File: config.mk
export PLATFORM = asap7
export DESIGN_NAME = inst_mem_loader_flat
export DESIGN_NICKNAME = d
export VERILOG_FILES = /design/src/rtl/inst_mem_loader_if.sv /design/src/rtl/inst_mem_loader.sv /design/src/flat_wrapper.sv
export SDC_FILE = /design/constraint.sdc
export NUM_CORES = 1
export LEC_CHECK = 0
export ABC_CLOCK_PERIOD_IN_PS = 1510
export BUFFER_PORTS_ARGS = -buffer_cell BUFx2_ASAP7_75t_R
export CAP_MARGIN = 0
export CORE_AREA = 0.5 0.5 15.1 12.4
export CORNER = WC
export CTS_CLUSTER_DIAMETER = 40
export DETAILED_ROUTE_END_ITERATION = 10
export DIE_AREA = 0 0 15.6 12.9
export PLACE_DENSITY = 0.75
export SYNTH_ARGS = -nofsm -noshare
export SYNTH_HDL_FRONTEND = slang
export SYNTH_SLANG_ARGS = --single-unit
export TNS_END_PERCENT = 100
File: constraint.sdc
# times in ps, capacitances in fF
create_clock -name clk -period 1510 [get_ports clk]
set_input_delay 0 -clock clk [delete_from_list [all_inputs] [get_ports clk]]
set_output_delay 0 -clock clk [all_outputs]
set_load 10 [all_outputs]
File: src/rtl/inst_mem_loader_if.sv
// Byte-stream input and instruction-memory write port of the loader.
// Signal names match the original loader ports so existing wiring maps one-to-one.
interface inst_mem_loader_if;
   logic        Start;
   logic [13:0] Length;
   logic        Abort;
   logic [7:0]  ByteIn;
   logic        ByteValid;
   logic        ByteReady;
   logic        WriteEn;
   logic [31:0] WriteAdd;
   logic [31:0] WriteData;
   logic        Busy;
   logic        Done;
   logic        Error;
   logic [13:0] WordCount;

   modport master (
      output Start, Length, Abort, ByteIn, ByteValid,
      input  ByteReady, WriteEn, WriteAdd, WriteData, Busy, Done, Error, WordCount
   );

   modport slave (
      input  Start, Length, Abort, ByteIn, ByteValid,
      output ByteReady, WriteEn, WriteAdd, WriteData, Busy, Done, Error, WordCount
   );
endinterface

File: src/rtl/inst_mem_loader.sv
// Assembles big-endian 32-bit instruction words from a byte stream and
// writes them to consecutive word addresses of the instruction memory.
module inst_mem_loader #(
   parameter int unsigned MAX_WORDS = 8192
) (
   input logic              clk,
   input logic              rst,
   inst_mem_loader_if.slave bus
);

   typedef enum logic [1:0] {IDLE, LOAD, WRITE, FIN} state_t;

   state_t      state_q, state_d;
   logic [1:0]  bcnt_q, bcnt_d;
   logic [23:0] asm_q, asm_d;
   logic [13:0] len_q, len_d;
   logic [13:0] cnt_q, cnt_d;
   logic [13:0] wadd_q, wadd_d;
   logic [31:0] wdata_q, wdata_d;
   logic        err_q, err_d;

   logic        accept;
   logic        len_zero;
   logic        len_over;
   logic [13:0] cnt_inc;

   assign accept   = (state_q == LOAD) && bus.ByteValid;
   assign len_zero = (bus.Length == '0);
   assign len_over = (32'(bus.Length) > MAX_WORDS);
   assign cnt_inc  = cnt_q + 14'd1;

   always_comb begin
      state_d = state_q;
      bcnt_d  = bcnt_q;
      asm_d   = asm_q;
      len_d   = len_q;
      cnt_d   = cnt_q;
      wadd_d  = wadd_q;
      wdata_d = wdata_q;
      err_d   = 1'b0;
      unique case (state_q)
         IDLE: begin
            if (bus.Start) begin
               if (len_over) begin
                  err_d = 1'b1;
               end else begin
                  len_d   = bus.Length;
                  cnt_d   = '0;
                  bcnt_d  = '0;
                  state_d = len_zero ? FIN : LOAD;
               end
            end
         end
         LOAD: begin
            if (bus.Abort) begin
               state_d = IDLE;
            end else if (accept) begin
               asm_d  = {asm_q[15:0], bus.ByteIn};
               bcnt_d = bcnt_q + 2'd1;
               // Word and address are captured here so the write port is purely registered.
               if (bcnt_q == 2'd3) begin
                  wdata_d = {asm_q, bus.ByteIn};
                  wadd_d  = cnt_q;
                  state_d = WRITE;
               end
            end
         end
         WRITE: begin
            if (bus.Abort) begin
               state_d = IDLE;
            end else begin
               cnt_d   = cnt_inc;
               state_d = (cnt_inc == len_q) ? FIN : LOAD;
            end
         end
         FIN: begin
            state_d = IDLE;
         end
         default: begin
            state_d = IDLE;
         end
      endcase
   end

   always_ff @(posedge clk or posedge rst) begin
      if (rst) begin
         state_q <= IDLE;
         bcnt_q  <= '0;
         asm_q   <= '0;
         len_q   <= '0;
         cnt_q   <= '0;
         wadd_q  <= '0;
         wdata_q <= '0;
         err_q   <= 1'b0;
      end else begin
         state_q <= state_d;
         bcnt_q  <= bcnt_d;
         asm_q   <= asm_d;
         len_q   <= len_d;
         cnt_q   <= cnt_d;
         wadd_q  <= wadd_d;
         wdata_q <= wdata_d;
         err_q   <= err_d;
      end
   end

   // Abort during WRITE cancels the strobe in the same cycle.
   assign bus.WriteEn   = (state_q == WRITE) && !bus.Abort;
   assign bus.ByteReady = (state_q == LOAD);
   assign bus.Busy      = (state_q != IDLE);
   assign bus.Done      = (state_q == FIN);
   assign bus.Error     = err_q;
   assign bus.WriteAdd  = {18'd0, wadd_q};
   assign bus.WriteData = wdata_q;
   assign bus.WordCount = cnt_q;

endmodule

File: src/flat_wrapper.sv
// flat-port wrapper written by rule: the top's interface ports become plain ports
module inst_mem_loader_flat 
#(
   parameter int unsigned MAX_WORDS = 8192
)
  (clk, rst, bus_Start, bus_Length, bus_Abort, bus_ByteIn, bus_ByteValid, bus_ByteReady, bus_WriteEn, bus_WriteAdd, bus_WriteData, bus_Busy, bus_Done, bus_Error, bus_WordCount);
  inst_mem_loader_if bus_i ();
  input logic clk;
  input logic rst;
  input wire logic [$bits(bus_i.Start)-1:0] bus_Start;
  input wire logic [$bits(bus_i.Length)-1:0] bus_Length;
  input wire logic [$bits(bus_i.Abort)-1:0] bus_Abort;
  input wire logic [$bits(bus_i.ByteIn)-1:0] bus_ByteIn;
  input wire logic [$bits(bus_i.ByteValid)-1:0] bus_ByteValid;
  output wire logic [$bits(bus_i.ByteReady)-1:0] bus_ByteReady;
  output wire logic [$bits(bus_i.WriteEn)-1:0] bus_WriteEn;
  output wire logic [$bits(bus_i.WriteAdd)-1:0] bus_WriteAdd;
  output wire logic [$bits(bus_i.WriteData)-1:0] bus_WriteData;
  output wire logic [$bits(bus_i.Busy)-1:0] bus_Busy;
  output wire logic [$bits(bus_i.Done)-1:0] bus_Done;
  output wire logic [$bits(bus_i.Error)-1:0] bus_Error;
  output wire logic [$bits(bus_i.WordCount)-1:0] bus_WordCount;
  assign bus_i.Start = bus_Start;
  assign bus_i.Length = bus_Length;
  assign bus_i.Abort = bus_Abort;
  assign bus_i.ByteIn = bus_ByteIn;
  assign bus_i.ByteValid = bus_ByteValid;
  assign bus_ByteReady = bus_i.ByteReady;
  assign bus_WriteEn = bus_i.WriteEn;
  assign bus_WriteAdd = bus_i.WriteAdd;
  assign bus_WriteData = bus_i.WriteData;
  assign bus_Busy = bus_i.Busy;
  assign bus_Done = bus_i.Done;
  assign bus_Error = bus_i.Error;
  assign bus_WordCount = bus_i.WordCount;
  inst_mem_loader #(.MAX_WORDS(MAX_WORDS)) u_core (.clk(clk), .rst(rst), .bus(bus_i));
endmodule
After elaboration in Yosys (flattened, before gate mapping)
Cells that the tools add are included.
{ "word_totals": {"register_bits": 103, "elab_cells": 60, "output_inout_bits": 83, "in_bits": 27} }
{ "op_classes": {"reduce_logical": 14, "mux": 21, "n_eq_ne": 12, "bitwise": 2, "magnitude_cmp": 1, "n_addsub": 2} }
{ "op_table": {"columns": ["cell", "n"], "rows": [
  ["$mux W14", 3],
  ["$pmux W14 S2", 1],
  ["$mux W2", 12],
  ["$add A14 B1 Y14 const B", 1],
  ["$eq A14 B14 Y1", 1],
  ["$gt A14 B14 Y1 const B", 1],
  ["$logic_not A14 Y1", 1],
  ["$reduce_and A4 Y1", 3],
  ["$ne A2 B2 Y1 const B", 4],
  ["$pmux W2 S4", 1],
  ["$eq A2 B2 Y1 const B", 3],
  ["$ne A3 B2 Y1 const B", 2],
  ["$reduce_and A3 Y1", 2],
  ["$reduce_bool A2 Y1", 3],
  ["$reduce_and A5 Y1", 1],
  ["$pmux W2 S2", 1],
  ["$mux W1", 3],
  ["$add A2 B1 Y2 const B", 1],
  ["$eq A2 B1 Y1 const B", 1],
  ["$logic_and A1 B1 Y1", 2],
  ["$logic_not A2 Y1", 1],
  ["$ne A2 B1 Y1 const B", 1],
  ["$not A1 Y1", 2],
  ["$logic_not A1 Y1", 1]
]} }

Depth between registers and ports, before layout
Gate-level depths: netlist of run 1.
{ "depth": {"ltp_word": 5, "depth_mapped": 8, "depth_no_buf": 6} }

Worst setup path before layout of run 1
OpenSTA, ideal clock, no wires.
{ "synth_path": {"kind": "reg2reg", "from": "register u_core.cnt_q[1] (netlist: u_core.bus.WordCount[1])", "to": "register u_core.state_q[1]", "setup_slack_ps": 979.2, "setup_ps": 36.0, "t_required_ps": 1474.0, "path_stages_with_launch": 8, "n_path_buf": 1, "t_arrival_ps": 494.7, "synth_period_minus_slack_ps": 530.8, "cell_sequence": "DFFASRHQNx1 > OR4x1 > BUFx6f > OR3x1 > AO222x2 > OR5x1 > OR5x1 > NAND2x1"} }
{ "synth_via": {"elab_chain_cells": 5} }
{ "synth_lines": {"columns": ["item", "line", "source"], "rows": [
  ["start: declaration", "inst_mem_loader.sv:17", "logic [13:0] cnt_q, cnt_d;"],
  ["start signal: assignment", "inst_mem_loader.sv:100", "cnt_q <= cnt_d;"],
  ["$add A14 B1 Y14", "inst_mem_loader.sv:30", "assign cnt_inc = cnt_q + 14'd1;"],
  ["$eq A14 B14 Y1", "inst_mem_loader.sv:73", "state_d = (cnt_inc == len_q) ? FIN : LOAD;"],
  ["$mux W2", "inst_mem_loader.sv:73", null],
  ["$mux W2", "inst_mem_loader.sv:69", "if (bus.Abort) begin"],
  ["$pmux W2 S4", "inst_mem_loader.sv:41", "unique case (state_q)"],
  ["end signal: assignment", "inst_mem_loader.sv:96", "state_q <= state_d;"],
  ["end: declaration", "inst_mem_loader.sv:13", "state_t state_q, state_d;"]
]} }
No other way between the ends.
A chain may end at the register's enable or synchronous reset.

Final worst setup path of run 1
{ "layout_path": {"from": "register u_core.state_q[1]", "to": "register u_core.wdata_q[1] (netlist: u_core.bus.WriteData[1])"} }
{ "layout_via": {"elab_chain_cells": 3} }
{ "layout_lines": {"columns": ["item", "line", "source"], "rows": [
  ["$eq A2 B1 Y1 (*)", "inst_mem_loader.sv:27, inst_mem_loader.sv:41", null],
  ["$logic_and A1 B1 Y1", "inst_mem_loader.sv:27", "assign accept = (state_q == LOAD) && bus.ByteValid;"],
  ["$reduce_and A4 Y1 (no source line) (*)", null, null],
  ["end signal: assignment", "inst_mem_loader.sv:102", "wdata_q <= wdata_d;"],
  ["end: declaration", "inst_mem_loader.sv:19", "logic [31:0] wdata_q, wdata_d;"]
]} }
Every way passes the cells marked *; elsewhere a longest branch is shown, timed or not.

==> results of run 1 <==
path summary, 6_finish.rpt:
path / startpoint / to / slack [ps] / cells after the start
max: u_core.state_q[1] / u_core.bus.WriteData[1] / 833 / 7
min: bus_Start / u_core.state_q[0] / 6 / 6
max reg2reg: u_core.state_q[1] / u_core.bus.WriteData[1] / 833 / 7
min reg2reg: u_core.asm_q[11] / u_core.asm_q[19] / 80 / 1
max in group asynchronous: rst / u_core.asm_q[14] / 1260 / 5
min in group asynchronous: rst / u_core.bus.WriteData[0] / 12 / 4
area by class of cell:
type,count,share of cell area (%)
flip-flops and latches,103,40.9
multi-input cells,305,32.3
repair buffers,179,13.7
tie cells,121,5.54
inverters,75,3.48
well taps,86,2.62
clock buffers,11,1.36
clock inverters,2,0.214
cells in the mapped netlist:
master / count / share of area, %
OA211x2: 1 / 0.15
OR5x1: 4 / 0.61
TIELOx1: 1 / 0.057
AND4x1: 2 / 0.27
OR4x1: 10 / 1.3
AO32x1: 4 / 0.61
OAI21x1: 11 / 1.7
OAI22x1: 1 / 0.19
XNOR2x2: 10 / 2.1
XOR2x2: 5 / 1.0
OR2x2: 6 / 0.68
XNOR2x1: 1 / 0.23
OA21x2: 54 / 7.2
NOR2x1: 5 / 0.57
INVx1: 75 / 4.3
AO21x1: 19 / 2.2
TIEHIx1: 1 / 0.057
BUFx2: 46 / 4.4
AND2x2: 26 / 3.0
DFFASRHQNx1: 103 / 51
AND3x1: 32 / 3.6
AO222x2: 1 / 0.23
AOI21x1: 43 / 6.5
NAND2x1: 54 / 6.1
OR3x1: 16 / 1.8
BUFx6f: 3 / 0.57
logic make-up (layout without fill, tap and decap cells):
kind of cell / count (synthesis) / count (layout) / share of synthesized area [%]
other: 2 / 121 / 0.114
and+or+nand+nor: 155 / 155 / 18.0
AOI/OAI and AO/OA: 134 / 134 / 18.7
DFF: 103 / 103 / 50.7
xor gates and xnor gates: 16 / 16 / 3.35
buffers and inverters: 124 / 267 / 9.18
state kept, by name, summed over array words and instances (netlist names):
| register | count |
|---|---|
| u_core.state_q | 2 |
| u_core.bus.WordCount | 14 |
| u_core.len_q | 14 |
| u_core.asm_q | 24 |
| u_core.bus.WriteData | 32 |
| u_core.bcnt_q | 2 |
| u_core.wadd_q | 14 |
| u_core.bus.Error | 1 |
per-stage QoR:
| step | setup WS [ps] | util (%) | cells |
|---|---|---|---|
| after floorplan | 979 | - | 653 |
| after global routing | 812 | 56.7 | 882 |
| after global placement | 892 | 52.2 | 786 |
| after detailed placement | 872 | 52.2 | 786 |
| final | 833 | 56.7 | 882 |
| after CTS | 840 | 56.6 | 881 |
power by group through the flow:
stage,sequential [mW],clock [mW],combinational [mW]
CTS,0.117,0.0331,0.148
finish,0.117,0.0328,0.148
floorplan,0.113,0,0.124
global route,0.119,0.0352,0.154
global placement,0.119,0,0.136
detailed placement,0.119,0,0.138
worst reg2reg max path: stages (launching register included):
cell and delay [ps]:
DFFASRHQNx1 130, INVx1 36, OR4x1 31, BUFx2 105, OR3x1 96, BUFx2 140
OA21x2 84, BUFx2 27
timing repair:
item	CTS	global route
endpoints found under the hold margin	102	1
endpoints found under the setup margin	0	0
resized for setup	0	0
hold buffers	82	1
routing by layer:
layer | wire length (µm) | track usage (%)
M7 | 0 | 0
M6 | 0 | 0
M5 | 45 | 2.79
M4 | 142 | 2.40
M3 | 676 | 16.4
M2 | 632 | 24.6
==> flow_summary.toml, run 1 <==
[sta]
final-max-slew-violation-count = 0
finalSetupViolations = 0
finalCritPeriodShare_pct = 44.8
max_freq_ghz = 1.48
layout_min_cycle_time_ps = 677
timing.max_slew.rel_slack_pct = 17.3
clock-skew-final_ps = 8.21
setup-tns-final_ps = 0
tightest_hold_margin_ps = 5.76
rsz0062_at_grt = "false"
tightest_slew_ps = 265
timing.final.hold_violations = 0

[cts]
cts_setup_buffers = 0
clock_latency_ps = 97
cts-root-to-sink-buffers = 2
clock_tree_from_tritoncts = "done"
clock-sinks = 103
cts.reportedPaths.clkPinSlew_ps = 42
clock-root-buffer = "BUFx4"
cts_made_buffers = 9
cts_htree_levels = 3

[power]
power.share.clock_pct = 11.0
comb_power_share_pct = 49.7
power.sequential.fraction_pct = 39.3
netSwitchingFraction_pct = 43.2
static-leakage-power_nw = 923
power.switching_mw = 0.129
internal-power_mw = 0.168
irDropWorstVdd_uv = 1730
power_mw = 0.298
power_density_of_the_placed_cells_nw_per_um2 = 3120

[layout]
sequential_cell_area_um2 = 39.0
mostFrequentLayoutCell = "BUFx2"
layout.cells.most_common_list = "BUFx2, DFFASRHQNx1, TIEHIx1"
fin_nets = 821
area_of_the_multi_input_gates_um2 = 30.8
num-fill-cells = 926
final_design_area_no_fill_um2 = 95.5
drive_gt1_share_pct = 37.3
area.growth.synth_to_final_pct = 24.1
n_antenna_cell = 0

[logic_synthesis]
syn-mean-instance-area_um2 = 0.144
synth_cells = 534
ys_seq_elements = 103
synth_cell_type_count = 26
synth_area_um2 = 77.0
synth.yosys.seq_area_share_pct = 50.7
synth_warnings = 1

[routing]
route.vias.total = 5560
post-route-drc-count = 0
ant_nets = 0
dr.first_iter.drc_count = 211
drt_pre_antenna_iters = 4
drt-vias-per-instance = 6.30
routed_wire_length_per_instance_um = 1.70
routed_wire_length_um = 1500

[placed_design]
quantity_of_i_o_buffers_inserted_on_ports = 91
globalplace.congestion = 0.536
detailedPlacementHpwl_um = 1050
post_dp_cell_area_um2 = 88.0

[global_routing]
grt_max_degree = 71
number_of_global_route_vias_before_repair = 5103
wire_length_of_the_first_global_routing_pass_um = 2440
gr-total-overflow = 0
total_routing_usage_reported_by_global_routing_pct = 9.29

[critical_path]
max_stage_delay_ps = 139
critical_path.top_delay_family = "buffers and inverters"
path_common_cell = "BUFx2"
critical_path.startpoint_type = "register"
critical_path_peak_fanout = 35
critical_path_buf_inv_count = 4
worstPathArrival_ps = 744
critical_path_class = "register to register"
critPathSlowestCell = "BUFx2"
cp_cell_sequence = "INVx1 -> OR4x1 -> BUFx2 -> OR3x1 -> BUFx2 -> OA21x2 -> BUFx2"
cp-end-kind = "register"
worst-endpoint-required_ps = 1577

[floorplanning]
std_cell_rows = 43
io_pins = 110
die_w_um = 15.6
fp.dieH_um = 12.9
die_area_um2 = 201
initial_core_util_pct = 45.7
design.core.area_um2 = 169

[hold_path]
worst_hold_path_type = "input port to register"

[flow_run]
max_cap_viol_count = 0

[outcome]
run_status = "complete, no violations"
Power figures use the tool's default switching activity.
==> inputs of run 2 (changes only) <==
--- a/config.mk
+++ b/config.mk
@@ -5,7 +5,7 @@
 export SDC_FILE = /design/constraint.sdc
 export NUM_CORES = 1
 export LEC_CHECK = 0
-export ABC_CLOCK_PERIOD_IN_PS = 1510
+export ABC_CLOCK_PERIOD_IN_PS = 680
 export BUFFER_PORTS_ARGS = -buffer_cell BUFx2_ASAP7_75t_R
 export CAP_MARGIN = 0
 export CORE_AREA = 0.5 0.5 15.1 12.4
==> constraint.sdc (replaced) <==
# times in ps, capacitances in fF
create_clock -name clk -period 680 [get_ports clk]
set_input_delay 0 -clock clk [delete_from_list [all_inputs] [get_ports clk]]
set_output_delay 0 -clock clk [all_outputs]
set_load 10 [all_outputs]
==> run 2 against run 1 <==
  * Power rose by 120%
  * Non-clock buffer count rose by 5
  * Setup slack got worse by 750 ps
  * Sequential cell count did not move
  * Fmax rose by 14%
  * Critical path depth fell by 1
  * Count of clock-buffer cells in the layout did not move
  * Cell count rose by 0.79%
  * Global-route usage rose by 0.17 points
  * First-iteration DRC count fell by 50%
  * Final area rose by 0.46%
  * Core utilization rose by 0.26 points
==> flow_summary.toml, run 2 (same netlist as run 1, synthesis figures left out) <==
[outcome]
run_status = "complete, no violations"

[critical_path]
cp-end-kind = "register"
worst-endpoint-required_ps = 750
r2r_start = "u_core.bus.WordCount[1]"
critical_path.startpoint_type = "register"
critical_path_peak_fanout = 12
critical_path_buf_inv_count = 0
critPathSlowestCell = "DFFASRHQNx1"
critical_path_class = "register to register"
max_stage_delay_ps = 133
worstPathArrival_ps = 664
r2r_slack_ps = 86
path_common_cell = "OR4x1"
cp_cell_sequence = "OR4x1 -> OR4x1 -> OR4x1 -> OA211x2 -> OR5x1 -> NAND2x1"
critical_path.top_delay_family = "simple AND/OR/NAND/NOR gates"
worst_setup_path_startpoint = "u_core.bus.WordCount[1]"

[cts]
clock_tree_from_tritoncts = "done"
clock_latency_ps = 97
clock-root-buffer = "BUFx4"
cts.reportedPaths.clkPinSlew_ps = 45
cts_htree_levels = 3
cts_made_buffers = 9
clock-sinks = 103
cts_setup_buffers = 0
cts-root-to-sink-buffers = 2

[layout]
fin_nets = 826
layout.cells.most_common_list = "BUFx2, DFFASRHQNx1, TIEHIx1"
mostFrequentLayoutCell = "BUFx2"
drive_gt1_share_pct = 37.9
num-fill-cells = 925
largest_register_ffs = 32
n_antenna_cell = 0
area.growth.synth_to_final_pct = 24.6

[power]
irDropWorstVdd_uv = 3510
static-leakage-power_nw = 933
power_density_of_the_placed_cells_nw_per_um2 = 6890

[sta]
tightest_hold_margin_ps = 0.219
max_freq_ghz = 1.68
timing.max_slew.rel_slack_pct = 17.6
finalSetupViolations = 0
finalCritPeriodShare_pct = 87.3
timing.final.hold_violations = 0
tightest_slew_ps = 264
rsz0062_at_grt = "false"
clock-skew-final_ps = 7.48
layout_min_cycle_time_ps = 594
setup-tns-final_ps = 0
final-max-slew-violation-count = 0

[global_routing]
grt_max_degree = 69
wire_length_of_the_first_global_routing_pass_um = 2480
gr-total-overflow = 0
number_of_global_route_vias_before_repair = 5214
total_routing_usage_reported_by_global_routing_pct = 9.46

[placed_design]
globalplace.congestion = 0.563
detailedPlacementHpwl_um = 1050
quantity_of_i_o_buffers_inserted_on_ports = 91

[routing]
routed_wire_length_um = 1530
routed_wire_length_per_instance_um = 1.72
drt-vias-per-instance = 6.19
post-route-drc-count = 0
ant_nets = 0
drt_pre_antenna_iters = 4
dr.first_iter.drc_count = 106
route.vias.total = 5504

[hold_path]
worst_hold_path_type = "input port to async pin"

[floorplanning]
initial_core_util_pct = 45.7
std_cell_rows = 43
die_area_um2 = 201
design.core.area_um2 = 169
io_pins = 110
die_w_um = 15.6
fp.dieH_um = 12.9

[flow_run]
max_cap_viol_count = 0
[run 2: per-stage QoR]
step	total power, mW	utilization, %	std cells	cell area [µm²]	setup WS, ps
after detailed placement	0.572	52.4	789	88.3	96.8
after CTS	0.662	56.9	889	96.0	90.7
after global placement	0.567	52.4	789	88.3	108
after global routing	0.683	56.9	889	96.0	73.7
final	0.661	56.9	889	96.0	86.2
after floorplan	0.525	-	653	82.2	149
[run 2: worst reg2reg max path, stage delays in order, from the launching register on]
cell	delay (ps)
DFFASRHQNx1	133
OR4x1	120
OR4x1	102
OR4x1	68
OA211x2	56
OR5x1	69
NAND2x1	20
[run 2: final timing paths]
| check | endpoint | depth (start not counted) |
|---|---|---|
| max | u_core.state_q[1] | 6 |
| min | u_core.wadd_q[1] | 4 |
| max reg2reg | u_core.state_q[1] | 6 |
| min reg2reg | u_core.asm_q[19] | 1 |
| max in group asynchronous | u_core.asm_q[21] | 5 |
| min in group clk | u_core.bus.Error | 5 |
[run 2: cell type report]
cell class	count	area [µm²]	area share [%]
clock inverters	4	0.394	0.410
flip-flops and latches	103	39.0	40.7
tie cells	121	5.29	5.51
clock buffers	11	1.06	1.11
inverters	75	3.32	3.46
repair buffers	184	13.5	14.1
well taps	86	2.51	2.61
multi-input cells	305	30.8	32.1
[run 2: timing repair]
| action | CTS | global route |
|---|---|---|
| endpoints found under the hold margin | 101 | 0 |
| hold buffers | 85 | 0 |
| resized for setup | 0 | 0 |
[run 2: where the power goes]
part           total, mW  internal, mW  leakage [nW]  switching, mW
Clock             0.0700        0.0239          23.5         0.0461
Sequential         0.260         0.207           278         0.0525
Combinational      0.332         0.140           631          0.191
[run 2: metal layers]
metal  share of wire, %  vias up  wire [µm]  track usage [%]
M3                   47      318        717             17.9
M4                  9.0       64        137             3.08
M1                    -     2116          -                -
M6                    0        0          0                0
M5                  2.9        0         44             2.28
M7                    0        -          0                0
M2                   41     3006        630             23.4
